$ cat src/rtl/lc3b_types.sv
// Shared LC-3b memory-side types used by the eviction write buffer.
package lc3b_types;

   typedef logic [15:0]  lc3b_word;
   typedef logic [127:0] lc3b_mem_data;
   typedef logic [11:0]  lc3b_line_tag;

   // Write-buffer controller states.
   typedef enum logic [1:0] {
      WB_IDLE,
      WB_RESP,
      WB_DRAIN,
      WB_FILL
   } wb_state_t;

   // Number of byte-offset bits inside a 16-byte line.
   localparam int LC3B_LINE_OFFSET_BITS = 4;

   // Line tag of a byte address (drops the in-line offset).
   function automatic lc3b_line_tag line_tag(input lc3b_word addr);
      return addr[15:LC3B_LINE_OFFSET_BITS];
   endfunction

   // Line-aligned physical address for a tag.
   function automatic lc3b_word line_address(input lc3b_line_tag tag);
      return {tag, {LC3B_LINE_OFFSET_BITS{1'b0}}};
   endfunction

endpackage

$ cat src/rtl/eviction_buffer_array.sv
// Storage for the eviction write buffer: line data, tags, valid bits,
// FIFO head/tail/count and the parallel tag compare used by lookups.
// DEPTH must be a power of two (>= 2) so the pointers wrap for free.
module eviction_buffer_array
   import lc3b_types::*;
#(
   parameter int DEPTH = 4,
   parameter int PTR_W = $clog2(DEPTH)
) (
   input  logic               clk,
   input  logic               reset_n,
   input  lc3b_line_tag       lookup_tag,
   input  lc3b_mem_data       wdata,
   input  logic               push,
   input  logic               update,
   input  logic [PTR_W-1:0]   update_index,
   input  logic               pop,
   output logic               hit,
   output logic [PTR_W-1:0]   hit_index,
   output lc3b_mem_data       hit_data,
   output lc3b_line_tag       head_tag,
   output lc3b_mem_data       head_data,
   output logic               full,
   output logic               empty
);

   localparam logic [PTR_W-1:0] PTR_ONE = PTR_W'(1);
   localparam logic [PTR_W:0]   CNT_ONE = (PTR_W + 1)'(1);
   localparam logic [PTR_W:0]   CNT_MAX = (PTR_W + 1)'(DEPTH);

   lc3b_mem_data        data_q  [DEPTH];
   lc3b_line_tag        tag_q   [DEPTH];
   logic [DEPTH-1:0]    valid_q;
   logic [PTR_W-1:0]    head_q;
   logic [PTR_W-1:0]    tail_q;
   logic [PTR_W:0]      count_q;

   // Parallel tag compare; the controller never lets two entries share a tag.
   always_comb begin
      hit       = 1'b0;
      hit_index = '0;
      for (int i = 0; i < DEPTH; i++) begin
         if (valid_q[i] && (tag_q[i] == lookup_tag)) begin
            hit       = 1'b1;
            hit_index = PTR_W'(i);
         end
      end
   end

   assign hit_data  = data_q[hit_index];
   assign head_tag  = tag_q[head_q];
   assign head_data = data_q[head_q];
   assign full      = (count_q == CNT_MAX);
   assign empty     = (count_q == '0);

   // Line data: appended at the tail or coalesced into a matching entry.
   always_ff @(posedge clk) begin
      if (push) begin
         data_q[tail_q] <= wdata;
      end else if (update) begin
         data_q[update_index] <= wdata;
      end
   end

   // Valid bits, tags and FIFO bookkeeping; reset discards every entry.
   always_ff @(posedge clk or negedge reset_n) begin
      if (!reset_n) begin
         valid_q <= '0;
         head_q  <= '0;
         tail_q  <= '0;
         count_q <= '0;
         for (int i = 0; i < DEPTH; i++) begin
            tag_q[i] <= '0;
         end
      end else begin
         if (push) begin
            valid_q[tail_q] <= 1'b1;
            tag_q[tail_q]   <= lookup_tag;
            tail_q          <= tail_q + PTR_ONE;
         end
         if (pop) begin
            valid_q[head_q] <= 1'b0;
            head_q          <= head_q + PTR_ONE;
         end
         case ({push, pop})
            2'b10:   count_q <= count_q + CNT_ONE;
            2'b01:   count_q <= count_q - CNT_ONE;
            default: count_q <= count_q;
         endcase
      end
   end

endmodule

$ cat src/rtl/eviction_write_buffer.sv
// Posted write-back buffer between the victim cache and physical memory.
// Evictions are absorbed in one cycle and drained in FIFO order whenever
// the upstream side is quiet; read misses are served from buffered lines
// when the line is present, otherwise forwarded to memory.
//
// Handshake: upstream holds mem_read/mem_write (with address/data) until it
// sees the one-cycle mem_resp pulse and must drop the request on the cycle
// after that pulse. Downstream, pmem_read/pmem_write stay asserted with
// stable address/data until pmem_resp is seen at a rising edge.
module eviction_write_buffer
   import lc3b_types::*;
#(
   parameter int DEPTH = 4
) (
   input  logic         clk,
   input  logic         reset_n,
   input  logic         mem_read,
   input  logic         mem_write,
   input  logic [15:0]  mem_address,
   input  logic [127:0] mem_wdata,
   output logic         mem_resp,
   output logic [127:0] mem_rdata,
   output logic         pmem_read,
   output logic         pmem_write,
   output logic [15:0]  pmem_address,
   output logic [127:0] pmem_wdata,
   input  logic [127:0] pmem_rdata,
   input  logic         pmem_resp,
   output logic         buf_empty,
   output logic         buf_full
);

   localparam int PTR_W = $clog2(DEPTH);

   wb_state_t           state;
   wb_state_t           next_state;

   logic                hit;
   logic [PTR_W-1:0]    hit_index;
   lc3b_mem_data        hit_data;
   lc3b_line_tag        head_tag;
   lc3b_mem_data        head_data;
   lc3b_line_tag        req_tag;

   logic                push;
   logic                update;
   logic                pop;
   logic                load_hit;
   logic                load_fill;
   logic                addr_offset_unused;

   assign req_tag            = line_tag(mem_address);
   assign addr_offset_unused = ^mem_address[LC3B_LINE_OFFSET_BITS-1:0];

   eviction_buffer_array #(
      .DEPTH (DEPTH),
      .PTR_W (PTR_W)
   ) u_array (
      .clk          (clk),
      .reset_n      (reset_n),
      .lookup_tag   (req_tag),
      .wdata        (mem_wdata),
      .push         (push),
      .update       (update),
      .update_index (hit_index),
      .pop          (pop),
      .hit          (hit),
      .hit_index    (hit_index),
      .hit_data     (hit_data),
      .head_tag     (head_tag),
      .head_data    (head_data),
      .full         (buf_full),
      .empty        (buf_empty)
   );

   // State register.
   always_ff @(posedge clk or negedge reset_n) begin
      if (!reset_n) begin
         state <= WB_IDLE;
      end else begin
         state <= next_state;
      end
   end

   // Next-state and buffer control; a write wins over a simultaneous read.
   always_comb begin
      next_state = state;
      push       = 1'b0;
      update     = 1'b0;
      pop        = 1'b0;
      load_hit   = 1'b0;
      load_fill  = 1'b0;
      case (state)
         WB_IDLE: begin
            if (mem_write) begin
               if (hit) begin
                  update     = 1'b1;
                  next_state = WB_RESP;
               end else if (!buf_full) begin
                  push       = 1'b1;
                  next_state = WB_RESP;
               end else begin
                  // Request stays pending; retried here once a slot frees.
                  next_state = WB_DRAIN;
               end
            end else if (mem_read) begin
               if (hit) begin
                  load_hit   = 1'b1;
                  next_state = WB_RESP;
               end else begin
                  next_state = WB_FILL;
               end
            end else if (!buf_empty) begin
               next_state = WB_DRAIN;
            end
         end
         WB_DRAIN: begin
            if (pmem_resp) begin
               pop        = 1'b1;
               next_state = WB_IDLE;
            end
         end
         WB_FILL: begin
            if (pmem_resp) begin
               load_fill  = 1'b1;
               next_state = WB_RESP;
            end
         end
         WB_RESP: begin
            next_state = WB_IDLE;
         end
         default: begin
            next_state = WB_IDLE;
         end
      endcase
   end

   // Registered read line, from the buffer on a hit or memory on a fill.
   always_ff @(posedge clk or negedge reset_n) begin
      if (!reset_n) begin
         mem_rdata <= '0;
      end else if (load_hit) begin
         mem_rdata <= hit_data;
      end else if (load_fill) begin
         mem_rdata <= pmem_rdata;
      end
   end

   // Moore output decode; address/data are zero outside DRAIN and FILL.
   always_comb begin
      mem_resp     = (state == WB_RESP);
      pmem_write   = (state == WB_DRAIN);
      pmem_read    = (state == WB_FILL);
      pmem_address = '0;
      pmem_wdata   = '0;
      if (state == WB_DRAIN) begin
         pmem_address = line_address(head_tag);
         pmem_wdata   = head_data;
      end else if (state == WB_FILL) begin
         pmem_address = line_address(req_tag);
      end
   end

endmodule
$ cat config.mk
export PLATFORM = asap7
export DESIGN_NAME = eviction_write_buffer
export DESIGN_NICKNAME = d
export VERILOG_FILES = /design/src/rtl/lc3b_types.sv /design/src/rtl/eviction_buffer_array.sv /design/src/rtl/eviction_write_buffer.sv
export SDC_FILE = /design/constraint.sdc
export NUM_CORES = 1
export LEC_CHECK = 0
export ABC_AREA = 1
export BUFFER_PORTS_ARGS = -buffer_cell BUFx2_ASAP7_75t_R
export CAP_MARGIN = 30
export CORE_UTILIZATION = 57
export CORNER = WC
export DETAILED_ROUTE_END_ITERATION = 10
export HOLD_SLACK_MARGIN = 10.0
export PLACE_DENSITY = 0.8
export SYNTH_ARGS = -nofsm -noshare
export SYNTH_HDL_FRONTEND = slang
export SYNTH_SLANG_ARGS = --single-unit
$ cat constraint.sdc
# times in ps, capacitances in fF
create_clock -name clk -period 720 [get_ports clk]
set_input_delay 36 -clock clk [delete_from_list [all_inputs] [get_ports clk]]
set_output_delay 36 -clock clk [all_outputs]
set_load 0.5 [all_outputs]
==> results.ini, run 1 <==
[floorplan]
core_area_mm2=0.00120
num_rows=128
chipHeight_um=36.8
design.portCount=554
die_area_mm2=0.00135
die_width_um=36.8
initial_core_util_pct=57.4

[worst_setup_path]
path_delay_family=simple AND/OR/NAND/NOR gates
crit_chain=NOR2x1, NOR2x1, NAND2x1, NOR2x1, NAND2x1, NOR2x1, NOR2x2, NOR2x1, AOI21x1, BUFx6f, BUFx6f, BUFx3, NAND3x1, BUFx2, NAND2x1, BUFx2
worst-path-max-fanout=31
cp_slowest_cell=DFFASRHQNx1_ASAP7_75t_R
timing.reg2reg.setup_slack_ps=-2
crit_buf_inv=5
worst_path_largest_cell_delay_ps=136
capturing_element_type_of_the_critical_path=flop
setup.worst_path.start_class=flop
cp.arrival_ps=841
required_time_of_the_critical_path_ps=839
crit_type=flop to flop
worst_path_most_repeated_cell=NOR2x1_ASAP7_75t_R

[run]
cap_viol_max_count=0

[finish]
final_cell_area_um2=831
layout-drive-gt1-share_pct=42.8
fillerInstances=5147
synthToLayoutAreaGrowth_pct=20.6
finalNetCount=7372
antenna_cells_inserted=0
layoutNonFillerInstCount=7449

[pwr]
cellLeakagePower_nw=9790
vdd.ir_drop.worst_v=0.00421
power.density_mw_per_mm2=7030
post-layout-total-power_w=0.00584

[timing]
hold_viol=0
max_freq_ghz=1.38
slew_limit_fails=19
worst_margin_pin_slew_ps=333
final.period_utilization_pct=100
maxSlewHeadroom_pct=-4.19
timing.setup.tns_ps=-2.17
holdWs_ps=19.8
postLayoutSetupSlackWorst_ps=-2.17
unrepaired_setup_endpoints_after_global_routing=true
finalWorstPathRequiredPeriod_ps=722
timing.final.setup_violations=1
worst_skew_ps=14.2

[yosys]
ys_seq_area_share_pct=32.1
ys_async_sr_fraction_pct=27.0
cell_variety_after_synth=39
ys_dominant_reg_cell=DFFHQNx1_ASAP7_75t_R
yosysWarningCount=1
synth.cell_area_um2=689
average_cell_area_after_synthesis_um2=0.128
ys_ff_latch=701
syn_inst=5370

[placement]
buffer_ports.inserted=545
place.gp.congestion=0.588
dp_cells=6178
placed_area_um2=725
detailed_place_hpwl_um=12500

[clock_network]
cts_buffers=42
cts_buffer_depth=3
h-tree-depth=2
clock-root-buffer=BUFx8_ASAP7_75t_R
clkLatencyLatePin_ps=145
cts.clk_slew.worst_paths_ps=26
clock-sinks=701
cts_tree=done

[drt]
wl_um=20400
wl_m4_um=3320
detail_route.drc_violations=0
via_count=58500
top_signal_layer_used=M7
routed_m2_length_um=5850
count_of_antenna_violating_nets_left_after_detailed_routing=0
1st_pass_router_iterations=4
drt_via_density=7.85
wl_m3_um=10400
post_drt_wl_per_cell_um=2.74
first_iter_violations=916

[run_status]
outcome=finished, violations left
failing_checks=slew limit, setup timing

[grt]
wire_length_of_the_first_global_routing_pass_um=30200
grtUsageTotal_pct=17.7
globalRouteOverflowTotal=0
grt_pass1_vias=54100
grt_max_degree=75

[worst_hold_path]
worstHoldPathType=input port to flop

cell usage after synthesis (all sizes together) (14+ instances only):
library cell	instances	area [um2]
NAND2	542	60.0
INV	806	35.4
NOR2	176	15.6
DFFASRHQN	189	71.6
OR2	61	5.34
AO21	211	18.5
AND3	71	6.21
AO22	128	16.8
OR3	14	1.22
DFFHQN	512	149
AND2	60	5.31
BUF	484	46.8
OAI21	1011	118
AOI211	70	12.2
NAND3	273	43.9
XOR2	28	4.51
AOI21	79	9.21
OA21	604	61.6
XNOR2	14	2.26
sequential cells by signal, indices dropped and copies added, names as in the netlist:
name             flops
u_array.head_q       2
u_array.tag_q       48
state                2
u_array.data_q     512
mem_rdata          128
u_array.valid_q      4
u_array.tail_q       2
u_array.count_q      3
placed cells by master (no fill, tap or decap), types with 14 or more instances in the layout:
cell type	count
NAND3x1_ASAP7_75t_R	272
OAI21x1_ASAP7_75t_R	1011
OR3x1_ASAP7_75t_R	14
BUFx6f_ASAP7_75t_R	76
DFFASRHQNx1_ASAP7_75t_R	189
BUFx5_ASAP7_75t_R	26
OR2x2_ASAP7_75t_R	61
AO22x1_ASAP7_75t_R	128
BUFx2_ASAP7_75t_R	1816
NAND2x2_ASAP7_75t_R	215
TIEHIx1_ASAP7_75t_R	189
AOI21x1_ASAP7_75t_R	79
NAND2x1_ASAP7_75t_R	327
BUFx3_ASAP7_75t_R	52
AOI211x1_ASAP7_75t_R	70
NOR2x1_ASAP7_75t_R	173
BUFx16f_ASAP7_75t_R	39
AND3x1_ASAP7_75t_R	71
XOR2x2_ASAP7_75t_R	27
AO21x1_ASAP7_75t_R	211
OA21x2_ASAP7_75t_R	604
AND2x2_ASAP7_75t_R	59
DFFHQNx1_ASAP7_75t_R	512
INVx1_ASAP7_75t_R	802
power breakdown:
group	leakage, nW	internal (W)	switching [W]
clock	358	0.000370	0.000339
sequential	1960	0.00165	0.000212
combinational	7470	0.00139	0.00187
stage by stage:
stage	worst slack, ps	util (%)
floorplan	127	-
global placement	38.5	60.4
detailed placement	31.2	60.4
CTS	3.48	69.0
global route	-20.4	69.2
finish	-2.17	69.2
metal layers:
| metal | vias to the layer above | global-route usage, % |
|---|---|---|
| M1 | 20800 | - |
| M2 | 31400 | 37.8 |
| M3 | 5469 | 38.5 |
| M4 | 740 | 5.05 |
| M5 | 21 | 4.25 |
| M6 | 6 | 0 |
| M7 | - | 0.168 |
worst reg2reg max path: stages (launching register included):
cell and delay (ps):
DFFASRHQNx1_ASAP7_75t_R 136, NOR2x1_ASAP7_75t_R 31, NOR2x1_ASAP7_75t_R 26, NAND2x1_ASAP7_75t_R 31, NOR2x1_ASAP7_75t_R 28, NAND2x1_ASAP7_75t_R 21, NOR2x1_ASAP7_75t_R 30, NOR2x2_ASAP7_75t_R 33
NOR2x1_ASAP7_75t_R 25, AOI21x1_ASAP7_75t_R 27, BUFx6f_ASAP7_75t_R 39, BUFx6f_ASAP7_75t_R 66, BUFx3_ASAP7_75t_R 100, NAND3x1_ASAP7_75t_R 25, BUFx2_ASAP7_75t_R 33, NAND2x1_ASAP7_75t_R 18
BUFx2_ASAP7_75t_R 28
final timing paths:
check                                       start                     end  cells after the start
worst max-delay path            u_array.tag_q[16]  u_array.data_q[1][119]                     16
max in group asynchronous                 reset_n           mem_rdata[71]                      7
worst min register to register   u_array.tag_q[1]        u_array.tag_q[1]                      1
worst max register to register  u_array.tag_q[16]  u_array.data_q[1][119]                     16
min in group asynchronous                 reset_n       u_array.tag_q[45]                      6
worst min-delay path                mem_wdata[72]   u_array.data_q[3][72]                      6
final cells by class:
cell class / instances / area [um2] / share of cell area (%)
flip-flops and latches: 701 / 221 / 26.6
multi-input cells: 3377 / 385 / 46.4
inverters: 806 / 36.1 / 4.35
well taps: 321 / 9.36 / 1.13
tie cells: 193 / 8.44 / 1.02
clock inverters: 10 / 1.33 / 0.160
clock buffers: 67 / 16.3 / 1.96
repair buffers: 1974 / 153 / 18.4
timing repair:
item / in CTS / in global routing
hold buffers: 1174 / 2
endpoints found under the hold margin: 753 / 2
cloned: 0 / 1
setup buffers: 0 / 17
setup endpoints to repair: 46 / 210
pin swaps: 0 / 1
cell families after synthesis:
logic type	synth area share [%]
AOI/OAI and AO/OA	34.8
buffers and inverters	11.9
and+or+nand+nor	20.2
DFF	32.1
xor gates and xnor gates	0.982
other	0.0127
Power figures use the tool's default switching activity.
==> inputs of run 2 (changes only) <==
--- a/config.mk
+++ b/config.mk
@@ -13,6 +13,7 @@
 export DETAILED_ROUTE_END_ITERATION = 10
 export HOLD_SLACK_MARGIN = 10.0
 export PLACE_DENSITY = 0.8
+export SKIP_CTS_REPAIR_TIMING = 1
 export SYNTH_ARGS = -nofsm -noshare
 export SYNTH_HDL_FRONTEND = slang
 export SYNTH_SLANG_ARGS = --single-unit
==> run 2 against run 1 <==
  * The flow now finishes without violations
  * Cell area is 1.2% lower
  * Critical endpoint is now pmem_wdata[85]
  * Final cell count fell by 1.7%
  * Register-to-register slack better by 17 ps
  * Total power fell by 2.0%
  * Die area stayed put
==> results.ini, run 2 (synthesis results as in run 1) <==
[floorplan]
core_area_mm2=0.00120
num_rows=128
die_area_mm2=0.00135
chipHeight_um=36.8
design.portCount=554
die_width_um=36.8
initial_core_util_pct=57.4

[timing]
max_freq_ghz=1.41
hold_viol=0
timing.final.setup_violations=0
slew_limit_fails=0
final.period_utilization_pct=98.8
maxSlewHeadroom_pct=4.56
worst_margin_pin_slew_ps=305
finalWorstPathRequiredPeriod_ps=711
holdWs_ps=12.1
worst_skew_ps=14.1

[grt]
grt_max_degree=75
globalRouteOverflowTotal=0
wire_length_of_the_first_global_routing_pass_um=26700
grtUsageTotal_pct=15.8
grt_pass1_vias=46200

[finish]
fillerInstances=5279
largest_register_ff_count=512
final_core_util_pct=68.4
synthToLayoutAreaGrowth_pct=19.2
area_used_by_multi_input_combinational_logic_um2=385
layoutNonFillerInstCount=7325
antenna_cells_inserted=0
final_common_cell=BUFx2_ASAP7_75t_R
most-common-layout-cells=BUFx2_ASAP7_75t_R, OAI21x1_ASAP7_75t_R, INVx1_ASAP7_75t_R
layout-drive-gt1-share_pct=41.8
reg.largest.list=u_array.data_q x512, mem_rdata x128, u_array.tag_q x48
finalNetCount=7248
ff_latch_area_um2=221
largest-register=u_array.data_q

[worst_hold_path]
worstHoldPathType=input port to async pin

[clock_network]
cts_buffers=42
clkLatencyLatePin_ps=147
cts_buffer_depth=3
clock-sinks=701
cts.clk_slew.worst_paths_ps=24
clock-root-buffer=BUFx8_ASAP7_75t_R
h-tree-depth=2
cts_tree=done

[drt]
via_count=57600
first_iter_violations=986
routed_m2_length_um=5820
drt_via_density=7.86
wl_m3_um=10300
detail_route.drc_violations=0
post_drt_wl_per_cell_um=2.74
1st_pass_router_iterations=7
wl_m4_um=3240
count_of_antenna_violating_nets_left_after_detailed_routing=0
wl_um=20100

[worst_setup_path]
capturing_element_type_of_the_critical_path=primary output
worst_path_largest_cell_delay_ps=116
worst_path_most_repeated_cell=OA21x2_ASAP7_75t_R
cp_slowest_cell=DFFASRHQNx1_ASAP7_75t_R
crit_chain=BUFx3, BUFx6f, OA21x2, OA21x2, OA21x2, BUFx2
setup.worst_path.start_class=flop
cp.arrival_ps=675
required_time_of_the_critical_path_ps=684
path_delay_family=buffers and inverters
crit_type=flop to primary output
worst-path-max-fanout=59
crit_buf_inv=3

[pwr]
power.density_mw_per_mm2=6980
vdd.ir_drop.worst_v=0.00425
cellLeakagePower_nw=9550

[run_status]
outcome=finished, final reports clean

[placement]
place.gp.congestion=0.588
detailed_place_hpwl_um=12500
dp_cells=6178
buffer_ports.inserted=545

[run]
cap_viol_max_count=0

[run 2: worst paths after layout]
check	from	end	slack (ps)	cells after the start
worst min register to register	u_array.tag_q[33]	u_array.tag_q[33]	91	1
max in group asynchronous	reset_n	mem_rdata[79]	605	6
worst min-delay path	reset_n	u_array.tag_q[46]	12	5
worst max register to register	u_array.tag_q[3]	u_array.data_q[0][16]	15	16
worst max-delay path	u_array.head_q[0]	pmem_wdata[85]	9	6
min in group clk	mem_wdata[100]	u_array.data_q[0][100]	18	6
[run 2: through the flow]
step	instance area (um2)	total power, W	worst slack, ps	setup TNS, ps
after floorplan	697	0.00438	127	0
after global placement	725	0.00481	38.5	0
after detailed placement	725	0.00485	31.2	0
after CTS	742	0.00554	-13.1	-181
after global routing	821	0.00589	-0.210	-0.210
final	821	0.00573	8.99	0
[run 2: routing by layer]
| layer | part of all wire [%] | global-route usage, % |
|---|---|---|
| M7 | 0.045 | 0.0615 |
| M6 | 0.020 | 0.105 |
| M5 | 3.7 | 3.70 |
| M4 | 16 | 4.54 |
| M3 | 51 | 32.8 |
| M2 | 29 | 35.6 |
[run 2: report_power, final]
group / switching [W] / internal, W / total (W) / leakage (nW)
combinational: 0.00182 / 0.00131 / 0.00314 / 7240
sequential: 0.000216 / 0.00165 / 0.00187 / 1960
clock: 0.000338 / 0.000370 / 0.000709 / 358
[run 2: cell type report]
| class | count | area share (%) |
|---|---|---|
| repair buffers | 1850 | 17.4 |
| inverters | 806 | 4.40 |
| clock buffers | 67 | 1.98 |
| multi-input cells | 3377 | 47.0 |
| flip-flops and latches | 701 | 26.9 |
| well taps | 321 | 1.14 |
| clock inverters | 10 | 0.162 |
| tie cells | 193 | 1.03 |
[run 2: tightest hold or removal path, cell delays in order]
cell	delay, ps
BUFx2_ASAP7_75t_R	19
BUFx2_ASAP7_75t_R	23
BUFx2_ASAP7_75t_R	23
BUFx8_ASAP7_75t_R	34
BUFx8_ASAP7_75t_R	67
